## src/rtl/uv_mode_picker.sv

```systemverilog
// Chroma intra UV mode picker: scores each candidate as rate*lambda + (sse << DISTO_SHIFT)
// through a three-edge pipeline and reports the minimum-score mode with a done pulse.
module uv_mode_picker #(
    parameter int NUM_MODES   = 4,
    parameter int MODE_W      = 2,
    parameter int RATE_W      = 24,
    parameter int LAMBDA_W    = 16,
    parameter int DISTO_SHIFT = 8,
    parameter int SCORE_W     = 48
) (
    input  logic                clk,
    input  logic                rst_n,
    input  logic                start,
    input  logic [LAMBDA_W-1:0] lambda,
    input  logic                cand_valid,
    input  logic [31:0]         cand_sse,
    input  logic [RATE_W-1:0]   cand_rate,
    output logic                busy,
    output logic                done,
    output logic [MODE_W-1:0]   best_mode,
    output logic [SCORE_W-1:0]  best_score,
    output logic [31:0]         best_sse
);
    localparam int PROD_W = RATE_W + LAMBDA_W;
    localparam int DIST_W = 32 + DISTO_SHIFT;
    localparam logic [MODE_W-1:0] LAST_IDX = MODE_W'(NUM_MODES - 1);

    typedef enum logic [1:0] {IDLE, COLLECT, DRAIN} state_t;

    state_t               state_reg, state_next;
    logic [MODE_W-1:0]    cnt_reg;
    logic [LAMBDA_W-1:0]  lambda_reg;

    logic                 s1_valid_reg, s1_last_reg;
    logic [PROD_W-1:0]    s1_prod_reg;
    logic [DIST_W-1:0]    s1_dist_reg;
    logic [31:0]          s1_sse_reg;
    logic [MODE_W-1:0]    s1_idx_reg;

    logic                 s2_valid_reg, s2_last_reg;
    logic [SCORE_W-1:0]   s2_score_reg;
    logic [31:0]          s2_sse_reg;
    logic [MODE_W-1:0]    s2_idx_reg;

    logic                 done_reg;
    logic [MODE_W-1:0]    best_mode_reg;
    logic [SCORE_W-1:0]   best_score_reg;
    logic [31:0]          best_sse_reg;

    logic accept;
    logic last_cand;
    logic finish;

    // start has priority over everything, including a coincident candidate
    assign accept    = cand_valid && (state_reg == COLLECT) && !start;
    assign last_cand = accept && (cnt_reg == LAST_IDX);
    assign finish    = s2_valid_reg && s2_last_reg && !start;

    always_ff @(posedge clk or negedge rst_n) begin
        if (!rst_n) begin
            state_reg <= IDLE;
        end else begin
            state_reg <= state_next;
        end
    end

    always_comb begin
        state_next = state_reg;
        if (start) begin
            state_next = COLLECT;
        end else begin
            case (state_reg)
                COLLECT: if (last_cand) state_next = DRAIN;
                DRAIN:   if (finish)    state_next = IDLE;
                default: state_next = state_reg;
            endcase
        end
    end

    always_comb begin
        busy = (state_reg != IDLE);
    end

    always_ff @(posedge clk or negedge rst_n) begin
        if (!rst_n) begin
            cnt_reg    <= '0;
            lambda_reg <= '0;
        end else if (start) begin
            cnt_reg    <= '0;
            lambda_reg <= lambda;
        end else if (accept) begin
            cnt_reg    <= cnt_reg + 1'b1;
        end
    end

    // E0: product, shifted distortion, sse and index
    always_ff @(posedge clk or negedge rst_n) begin
        if (!rst_n) begin
            s1_valid_reg <= 1'b0;
            s1_last_reg  <= 1'b0;
            s1_prod_reg  <= '0;
            s1_dist_reg  <= '0;
            s1_sse_reg   <= '0;
            s1_idx_reg   <= '0;
        end else begin
            s1_valid_reg <= accept;
            s1_last_reg  <= last_cand;
            if (accept) begin
                s1_prod_reg <= PROD_W'(cand_rate) * PROD_W'(lambda_reg);
                s1_dist_reg <= DIST_W'(cand_sse) << DISTO_SHIFT;
                s1_sse_reg  <= cand_sse;
                s1_idx_reg  <= cnt_reg;
            end
        end
    end

    // E1: score sum
    always_ff @(posedge clk or negedge rst_n) begin
        if (!rst_n) begin
            s2_valid_reg <= 1'b0;
            s2_last_reg  <= 1'b0;
            s2_score_reg <= '0;
            s2_sse_reg   <= '0;
            s2_idx_reg   <= '0;
        end else begin
            s2_valid_reg <= s1_valid_reg && !start;
            s2_last_reg  <= s1_last_reg;
            if (s1_valid_reg) begin
                s2_score_reg <= SCORE_W'(s1_prod_reg) + SCORE_W'(s1_dist_reg);
                s2_sse_reg   <= s1_sse_reg;
                s2_idx_reg   <= s1_idx_reg;
            end
        end
    end

    // E2: strict less-than keeps the lower index on ties
    always_ff @(posedge clk or negedge rst_n) begin
        if (!rst_n) begin
            done_reg       <= 1'b0;
            best_mode_reg  <= '0;
            best_score_reg <= '1;
            best_sse_reg   <= '0;
        end else begin
            done_reg <= finish;
            if (start) begin
                best_mode_reg  <= '0;
                best_score_reg <= '1;
                best_sse_reg   <= '0;
            end else if (s2_valid_reg && (s2_score_reg < best_score_reg)) begin
                best_mode_reg  <= s2_idx_reg;
                best_score_reg <= s2_score_reg;
                best_sse_reg   <= s2_sse_reg;
            end
        end
    end

    assign done       = done_reg;
    assign best_mode  = best_mode_reg;
    assign best_score = best_score_reg;
    assign best_sse   = best_sse_reg;

endmodule
```

## config.mk

```make
export PLATFORM = ihp-sg13g2
export DESIGN_NAME = uv_mode_picker
export DESIGN_NICKNAME = d
export VERILOG_FILES = /design/src/rtl/uv_mode_picker.sv
export SDC_FILE = /design/constraint.sdc
export NUM_CORES = 1
export LEC_CHECK = 0
export ABC_AREA = 1
export BUFFER_PORTS_ARGS = -buffer_cell sg13g2_buf_2
export CORE_MARGIN = 24
export CORE_UTILIZATION = 40
export CTS_CLUSTER_DIAMETER = 80
export CTS_CLUSTER_SIZE = 7
export DETAILED_ROUTE_END_ITERATION = 10
export PLACE_DENSITY_LB_ADDON = 0.1
export SETUP_SLACK_MARGIN = 0.1
export SLEW_MARGIN = 20
export SYNTH_ARGS = -nofsm -noshare
export SYNTH_HDL_FRONTEND = slang
export SYNTH_SLANG_ARGS = --single-unit
```

## constraint.sdc

```tcl
create_clock -name clk -period 5.7 [get_ports clk]
set_input_delay 1.14 -clock clk [delete_from_list [all_inputs] [get_ports clk]]
set_output_delay 1.14 -clock clk [all_outputs]
set_load 0.01 [all_outputs]
```

==> results of run 1 <==
placed cells by master, fill, tap and decap left out, drive strengths merged:
cell type / Yosys / final
and2: 72 / 72
nor4: 3 / 3
buf: 174 / 413
nand2b: 149 / 149
a22oi: 32 / 32
nor2b: 83 / 83
o21ai: 194 / 194
nand3b: 10 / 10
dfrbpq: 250 / 250
a21oi: 323 / 323
nand4: 6 / 6
xor2: 322 / 322
and3: 1 / 1
a221oi: 3 / 3
nand2: 873 / 873
mux2: 15 / 15
inv: 467 / 473
nor3: 10 / 10
xnor2: 339 / 339
or2: 11 / 11
a21o: 58 / 58
nand3: 112 / 112
nor2: 410 / 410
cell families (layout without fill, tap and decap cells):
logic type | Yosys count | after routing | share of synthesized area, %
AO/OA/AOI/OAI | 610 | 610 | 12.53
XOR/XNOR | 661 | 661 | 20.61
buffers and inverters | 641 | 886 | 10.16
flip-flops | 250 | 250 | 26.30
multiplexers | 15 | 15 | 0.5845
AND/OR/NAND/NOR | 1740 | 1740 | 29.82
critical path: cells and delay by family:
kind | cells | cell delay [ns]
AND/OR/NAND/NOR | 31 | 1.79
buffers and inverters | 3 | 0.48
AO/OA/AOI/OAI | 2 | 0.14
XOR/XNOR | 8 | 1.30
cell type report:
cell class | instances | area (um^2)
clock buffer | 50 | 2246
clock inverter | 6 | 45.36
fill | 7433 | 65040
inverter | 467 | 2555
multi-input combinational | 3026 | 29590
sequential | 250 | 12250
timing repair buffer | 363 | 2934
per-stage QoR:
stage / std cells / hold WS (ns)
floorplan: 3917 / 0.1836
global placement: 4106 / 0.1858
detailed placement: 4106 / 0.1842
CTS: 4162 / 0.1906
global route: 4162 / 0.2002
finish: 4162 / 0.1903
cell usage after synthesis (3+ instances only):
master	number
nand3_1	112
buf_4	26
xnor2_1	339
nand4_1	6
a22oi_1	32
mux2_1	15
nand2b_2	9
inv_2	4
buf_1	89
buf_8	15
o21ai_1	194
a21oi_1	320
or2_1	11
nand2_1	790
inv_1	462
nand3b_1	10
buf_2	33
nand2_2	83
nand2b_1	140
nor3_1	10
nor2_1	404
and2_1	72
dfrbpq_1	250
a21oi_2	3
a21o_1	58
nor2b_1	83
xor2_1	322
buf_16	11
nor2_2	6
a221oi_1	3
nor4_1	3
worst paths after layout:
path	start	to	slack, ns	cells after the start
setup / recovery	cand_rate[11]	s1_prod_reg[38]$_DFFE_PN0P_	1.03	44
hold / removal	s1_last_reg$_DFF_PN0_	s2_last_reg$_DFF_PN0_	0.19	0
setup reg to reg	lambda_reg[5]$_DFFE_PN0P_	s1_prod_reg[38]$_DFFE_PN0P_	1.61	42
hold reg to reg	s1_last_reg$_DFF_PN0_	s2_last_reg$_DFF_PN0_	0.19	0
max in group asynchronous	rst_n	best_sse[23]$_DFFE_PN0P_	3.42	6
min in group asynchronous	rst_n	best_score[0]$_DFFE_PN1P_	1.07	1
layer usage:
metal,GRT usage [%],routed length [um]
Metal4,0,584
Metal3,14.89,46780
Metal2,15.84,42720
Metal5,0,25
==> results.tsv, run 1 <==
stage	metric	value	unit
timing	slew_headroom	75.03	%
cells_and_area	fin_nets	4231	
grt	grt_pass1_vias	23950	
synthesis	synth_area_leaders	dfrbpq_1 (26%), nand2_1 (12%), xnor2_1 (11%)	
timing	skew	0.009726	ns
outcome	status	complete, no violations	
placement	postPlaceCellArea	0.04732	mm^2
synthesis	synth_fp_nets	3993	
timing	timing_hold_violations_final	0	
timing	post-route-min-period	4.671	ns
floorplan	ios	160	
synthesis	netlist_instances	3917	
grt	grt_max_degree	9	
clock_network	root_buffer	buf_16	
timing	setup-tns-final	0	ns
synthesis	ys_warn_count	1	
timing	fanout_violations	0	
clock_network	clk_pin_slew	0.02	ns
flow_run	drv_cap	0	
timing	slew_violations	0	
clock_network	cts_repair_resize_count	0	
route	vias	22840	
cells_and_area	fin_util	43.27	%
floorplan	start_util	40.61	%
route	drc	0	
worst_setup_path	path_common_cell	nand2_2	
placement	place_congestion	0.4985	
cells_and_area	largest_reg_flops	42	
synthesis	synth_flop_cell	dfrbpq_1	
synthesis	yosysUniqueCellTypes	33	
placement	port_buffers	159	
clock_network	postCtsHoldBufs	0	
floorplan	die_w	389.2	um
timing	fmax	214.1	MHz
timing	rsz0062_at_grt	no	
route	wire_per_inst	21.65	um
cells_and_area	n_antenna_cell	0	
clock_network	clock-sinks	250	
route	drt-initial-drc-count	612	
worst_setup_path	critPathKind	in2reg	
grt	grt_overflow	0	
cells_and_area	fin_area	0.04961	mm^2
cells_and_area	syn2layout_area_growth	6.550	%
floorplan	die_h	389.2	um
clock_network	postCtsSetupRepairBufs	0	
synthesis	synth-seq-cells	250	
clock_network	cts_buffers	47	
grt	grt_antenna_before_repair	0	
synthesis	syn-mean-instance-area	11.89	um^2
floorplan	tapCellCount	0	
worst_setup_path	cp-end-kind	flop	
clock_network	clk_path_buf_depth	3	
cells_and_area	layout-drive-gt1-share	7.713	%
worst_setup_path	cp_slowest_cell	buf_1	
route	drt-total-wl	90.11	mm
grt	grt_pass1_wl	143.9	mm
clock_network	cts_tree	done	
grt	grtUsageTotal	7.685	%
timing	setup_viol	0	
synthesis	synthDominantCellAreaShare	26.30	%
route	drt_pass1_iterations	5	
worst_setup_path	crit_fanout	8	
synthesis	yosys.area.top_type	dfrbpq_1	
timing	setup_ws	1.029	ns
placement	hpwl	76.64	mm
timing	tightestPinTransition	0.6261	ns
clock_network	h-tree-depth	3	
floorplan	num_rows	89	
floorplan	coreArea	0.1147	mm^2
min_path	hp-class	reg2reg	
route	ant_nets	0	
placement	post-place-ws	0.7043	ns
worst_setup_path	worstPathArrival	4.84	ns
worst_setup_path	cpPeakStageDelay	0.24	ns
worst_setup_path	start_kind	input port	
synthesis	ys_seq_area_share	26.30	%
clock_network	insertion_delay	0.29	ns
synthesis	synth_area	0.04656	mm^2
worst_setup_path	critPathRequiredTime	5.87	ns
route	routed_via_density	5.487	
timing	fin_crit_sh	81.94	%
floorplan	dieArea	0.1515	mm^2
Power of run 1 is not shown: default switching activity piles up to over one toggle a cycle in this logic, so the estimate is an artifact.
==> run 2: changes to the inputs <==
--- a/config.mk
+++ b/config.mk
@@ -5,7 +5,7 @@
 export SDC_FILE = /design/constraint.sdc
 export NUM_CORES = 1
 export LEC_CHECK = 0
-export ABC_AREA = 1
+export ABC_AREA = 0
 export BUFFER_PORTS_ARGS = -buffer_cell sg13g2_buf_2
 export CORE_MARGIN = 24
 export CORE_UTILIZATION = 40
==> constraint.sdc (replaced) <==
create_clock -name clk -period 4.82 [get_ports clk]
set_input_delay 0.964 -clock clk [delete_from_list [all_inputs] [get_ports clk]]
set_output_delay 0.964 -clock clk [all_outputs]
set_load 0.01 [all_outputs]
==> run 2 against run 1 <==
Net effect: the flow now finishes with violations (setup timing); final area up 27%; hold slack better by 0.0012 ns; cell count up 25%; critical path depth up 3; synthesized cell count up 8.9%; sequential share of layout area down 5.3 points; register-to-register slack worse by 1.5 ns; area after synthesis up 14%; global-route usage up 0.98 points; critical path type unchanged; largest cell class unchanged.
==> results.tsv, run 2 <==
stage	metric	value	unit	change
pwr	pwr-share-comb	69.4	%	
route	ant_nets	0		unchanged
pwr	netSwitchingFraction	40.63	%	
worst_setup_path	worstPathArrival	5.18	ns	+0.34 ns
timing	fanout_violations	0		unchanged
placement	port_buffers	159		unchanged
clock_network	clk_path_buf_depth	3		unchanged
worst_setup_path	critPathRequiredTime	4.98	ns	-0.89 ns
timing	setup_viol	1		+1
clock_network	cts_tree	done		
timing	slew_violations	0		unchanged
timing	hold_ws	0.1915	ns	+0.001211 ns
pwr	p_seq_share	18.2	%	
floorplan	die_w	412.1	um	+5.9%
grt	grt_pass1_wl	181.0	mm	+26%
floorplan	coreArea	0.1307	mm^2	+14%
floorplan	die_h	412.1	um	+5.9%
pwr	peakVddDrop	33.62	mV	
floorplan	dieArea	0.1699	mm^2	+12%
clock_network	insertion_delay	0.31	ns	+0.02 ns
clock_network	postCtsHoldBufs	0		unchanged
grt	grtUsageTotal	8.667	%	+0.98 points
clock_network	cts_buffers	50		+6.4%
outcome	status	finished, violations left		
floorplan	start_util	40.59	%	about the same
min_path	hp-class	reg2reg		
cells_and_area	syn2layout_area_growth	18.86	%	
min_path	hold_start	s1_last_reg$_DFF_PN0_		
timing	setup_ws	-0.1993	ns	-1.229 ns
cells_and_area	fin_nets	5265		+24%
worst_setup_path	cp-end-kind	flop		
placement	place_congestion	0.5126		+2.8%
synthesis	ys_warn_count	1		unchanged
cells_and_area	regArea	0.01225	mm^2	about the same
timing	rsz0062_at_grt	yes		
clock_network	clk_pin_slew	0.02	ns	about the same
timing	post-route-min-period	5.019	ns	
worst_setup_path	r2r_slack	0.09	ns	-1.52 ns
cells_and_area	layout-drive-gt1-share	8.287	%	+0.57 points
worst_setup_path	start_kind	input port		
clock_network	clock-sinks	250		unchanged
synthesis	netlist_instances	4264		+8.9%
grt	grt_antenna_before_repair	0		unchanged
placement	hpwl	96.95	mm	+26%
worst_setup_path	cp_slowest_cell	or4_1		
route	drt-initial-drc-count	1196		+95%
worst_setup_path	path_common_cell	buf_1		
flow_run	drv_cap	0		unchanged
route	drc	0		unchanged
min_path	hold_depth	0		unchanged
synthesis	synth_fp_nets	4340		+8.7%
cells_and_area	nFillCells	8137		+9.5%
route	routed_via_density	5.582		+1.7%
synthesis	yosysUniqueCellTypes	35		+6.1%
min_path	min_to	s2_last_reg$_DFF_PN0_		
worst_setup_path	r2r_start	lambda_reg[11]$_DFFE_PN0P_		
synthesis	synth_flop_cell	dfrbpq_1		
pwr	pwr-share-clk	12.4	%	
worst_setup_path	critPathKind	in2reg		
worst_setup_path	worstReg2RegEnd	s1_prod_reg[14]$_DFFE_PN0P_		
route	vias	29030		+27%
cells_and_area	n_antenna_cell	0		unchanged
synthesis	synthDominantCellAreaShare	23.09	%	-3.2 points
route	drt_pass1_iterations	5		unchanged
cells_and_area	fin_area	0.06304	mm^2	+27%
pwr	power.leakage	4543	nW	
outcome	violations	setup timing		
cells_and_area	layout_common_cells	buf_1 (1014), nand2_1 (625), xnor2_1 (568)		
grt	grt_max_degree	9		unchanged
worst_setup_path	cpPeakStageDelay	0.25	ns	about the same
route	wire_per_inst	22.36	um	+3.3%
floorplan	ios	160		unchanged
synthesis	syn-mean-instance-area	12.44	um^2	+4.6%
synthesis	ys_seq_area_share	23.09	%	-3.2 points
worst_setup_path	crit_fanout	8		unchanged
timing	tightestPinTransition	0.4064	ns	-0.2197 ns
synthesis	synth-seq-cells	250		unchanged
floorplan	num_rows	95		+6.7%
placement	postPlaceCellArea	0.05879	mm^2	+24%
worst_setup_path	reg2regPathDepth	46		+9.5%
pwr	p_int	0.01251	W	
timing	slew_headroom	83.79	%	+8.8 points
timing	fin_crit_sh	104.1	%	
synthesis	ys_top_cells_by_count	nand2_1 (640), xnor2_1 (568), o21ai_1 (394)		
cells_and_area	multi_input_area	0.03594	mm^2	+21%
timing	skew	0.03050	ns	+0.02077 ns
clock_network	root_buffer	buf_16		
pwr	power.density	334.4	mW/mm^2	
cells_and_area	final_common_cell	buf_1		
floorplan	tapCellCount	0		unchanged
grt	grt_pass1_vias	29320		+22%
grt	grt_overflow	0		unchanged
pwr	power.switching	0.008565	W	
synthesis	synth_area	0.05304	mm^2	+14%
route	drt-total-wl	116.3	mm	+29%
synthesis	yosysMostFrequentCell	nand2_1		
clock_network	h-tree-depth	3		unchanged
synthesis	yosys.area.top_type	dfrbpq_1		
cells_and_area	largest_reg_flops	42		unchanged
timing	fmax	199.2	MHz	
synthesis	synth_area_leaders	dfrbpq_1 (23%), xnor2_1 (16%), nand2_1 (8.8%)		
timing	timing_hold_violations_final	0		unchanged
-- run 2: area by class of cell --
type	count	share of cell area (%)
multi-input combinational	3405	57.01
sequential	250	19.43
timing repair buffer	1337	17.86
clock buffer	61	4.389
inverter	145	1.255
clock inverter	3	0.04605
-- run 2: per-layer routing --
| layer | global-route usage (%) | wire length [um] |
|---|---|---|
| Metal2 | 18.67 | 56020 |
| Metal3 | 16.15 | 58020 |
| Metal4 | 0 | 2245 |
| Metal5 | 0 | 0 |
-- run 2: logic make-up (layout without fill, tap and decap cells) --
group / after synthesis / in the layout / share of synthesized area, %
compound gates: 877 / 877 / 16.55
simple gates: 1633 / 1633 / 25.46
mux: 154 / 154 / 5.269
flops: 250 / 250 / 23.09
xor+xnor: 741 / 741 / 20.28
buf+inv: 609 / 1546 / 9.343
-- run 2: worst max-delay path by stage --
stage / endpoint / depth (start not counted) / slack (ns) / startpoint
final: s1_prod_reg[14]$_DFFE_PN0P_ / 47 / -0.20 / cand_rate[1]
after global routing: s1_prod_reg[14]$_DFFE_PN0P_ / 49 / -0.39 / cand_rate[3]
after CTS: s1_prod_reg[39]$_DFFE_PN0P_ / 30 / 0.09 / cand_rate[3]
after detailed placement: s1_prod_reg[39]$_DFFE_PN0P_ / 29 / -0.45 / cand_rate[2]
after global placement: s1_prod_reg[38]$_DFFE_PN0P_ / 29 / -0.33 / cand_rate[2]
after floorplan: s1_prod_reg[39]$_DFFE_PN0P_ / 36 / 0.04 / cand_rate[2]
-- run 2: power groups by stage --
stage	Combinational [W]	Clock (W)	Sequential, W
after floorplan	0.00991	0	0.00360
after global placement	0.0134	0	0.00388
after detailed placement	0.0136	0	0.00388
after CTS	0.0142	0.00263	0.00386
after global routing	0.0164	0.00272	0.00392
final	0.0146	0.00261	0.00384
-- run 2: worst max-delay path, delay by kind of cell --
kind / cells / cell delay (ns)
buffers and inverters: 35 / 2.47
XOR/XNOR: 6 / 0.82
AO/OA/AOI/OAI: 4 / 0.46
AND/OR/NAND/NOR: 2 / 0.44
-- run 2: metrics by stage --
step | instances | util [%] | TNS (ns) | setup WS (ns) | power [W]
after global placement | 5018 | 45.00 | -1.860 | -0.3257 | 0.01733
final | 5201 | 48.25 | -0.1993 | -0.1993 | 0.02108
after floorplan | 4264 | - | 0 | 0.04411 | 0.01352
after detailed placement | 5018 | 45.00 | -2.634 | -0.4456 | 0.01747
after CTS | 5144 | 47.51 | 0 | 0.09284 | 0.02065
after global routing | 5201 | 48.25 | -1.312 | -0.3929 | 0.02304
-- run 2: repair_timing --
| action | CTS | global route |
|---|---|---|
| resized for setup | 5 | 70 |
| pin swaps | 25 | 71 |
| setup buffers | 62 | 57 |
| endpoints found under the setup margin | 7 | 11 |
Note: power is estimated with default switching activity, not from simulation.
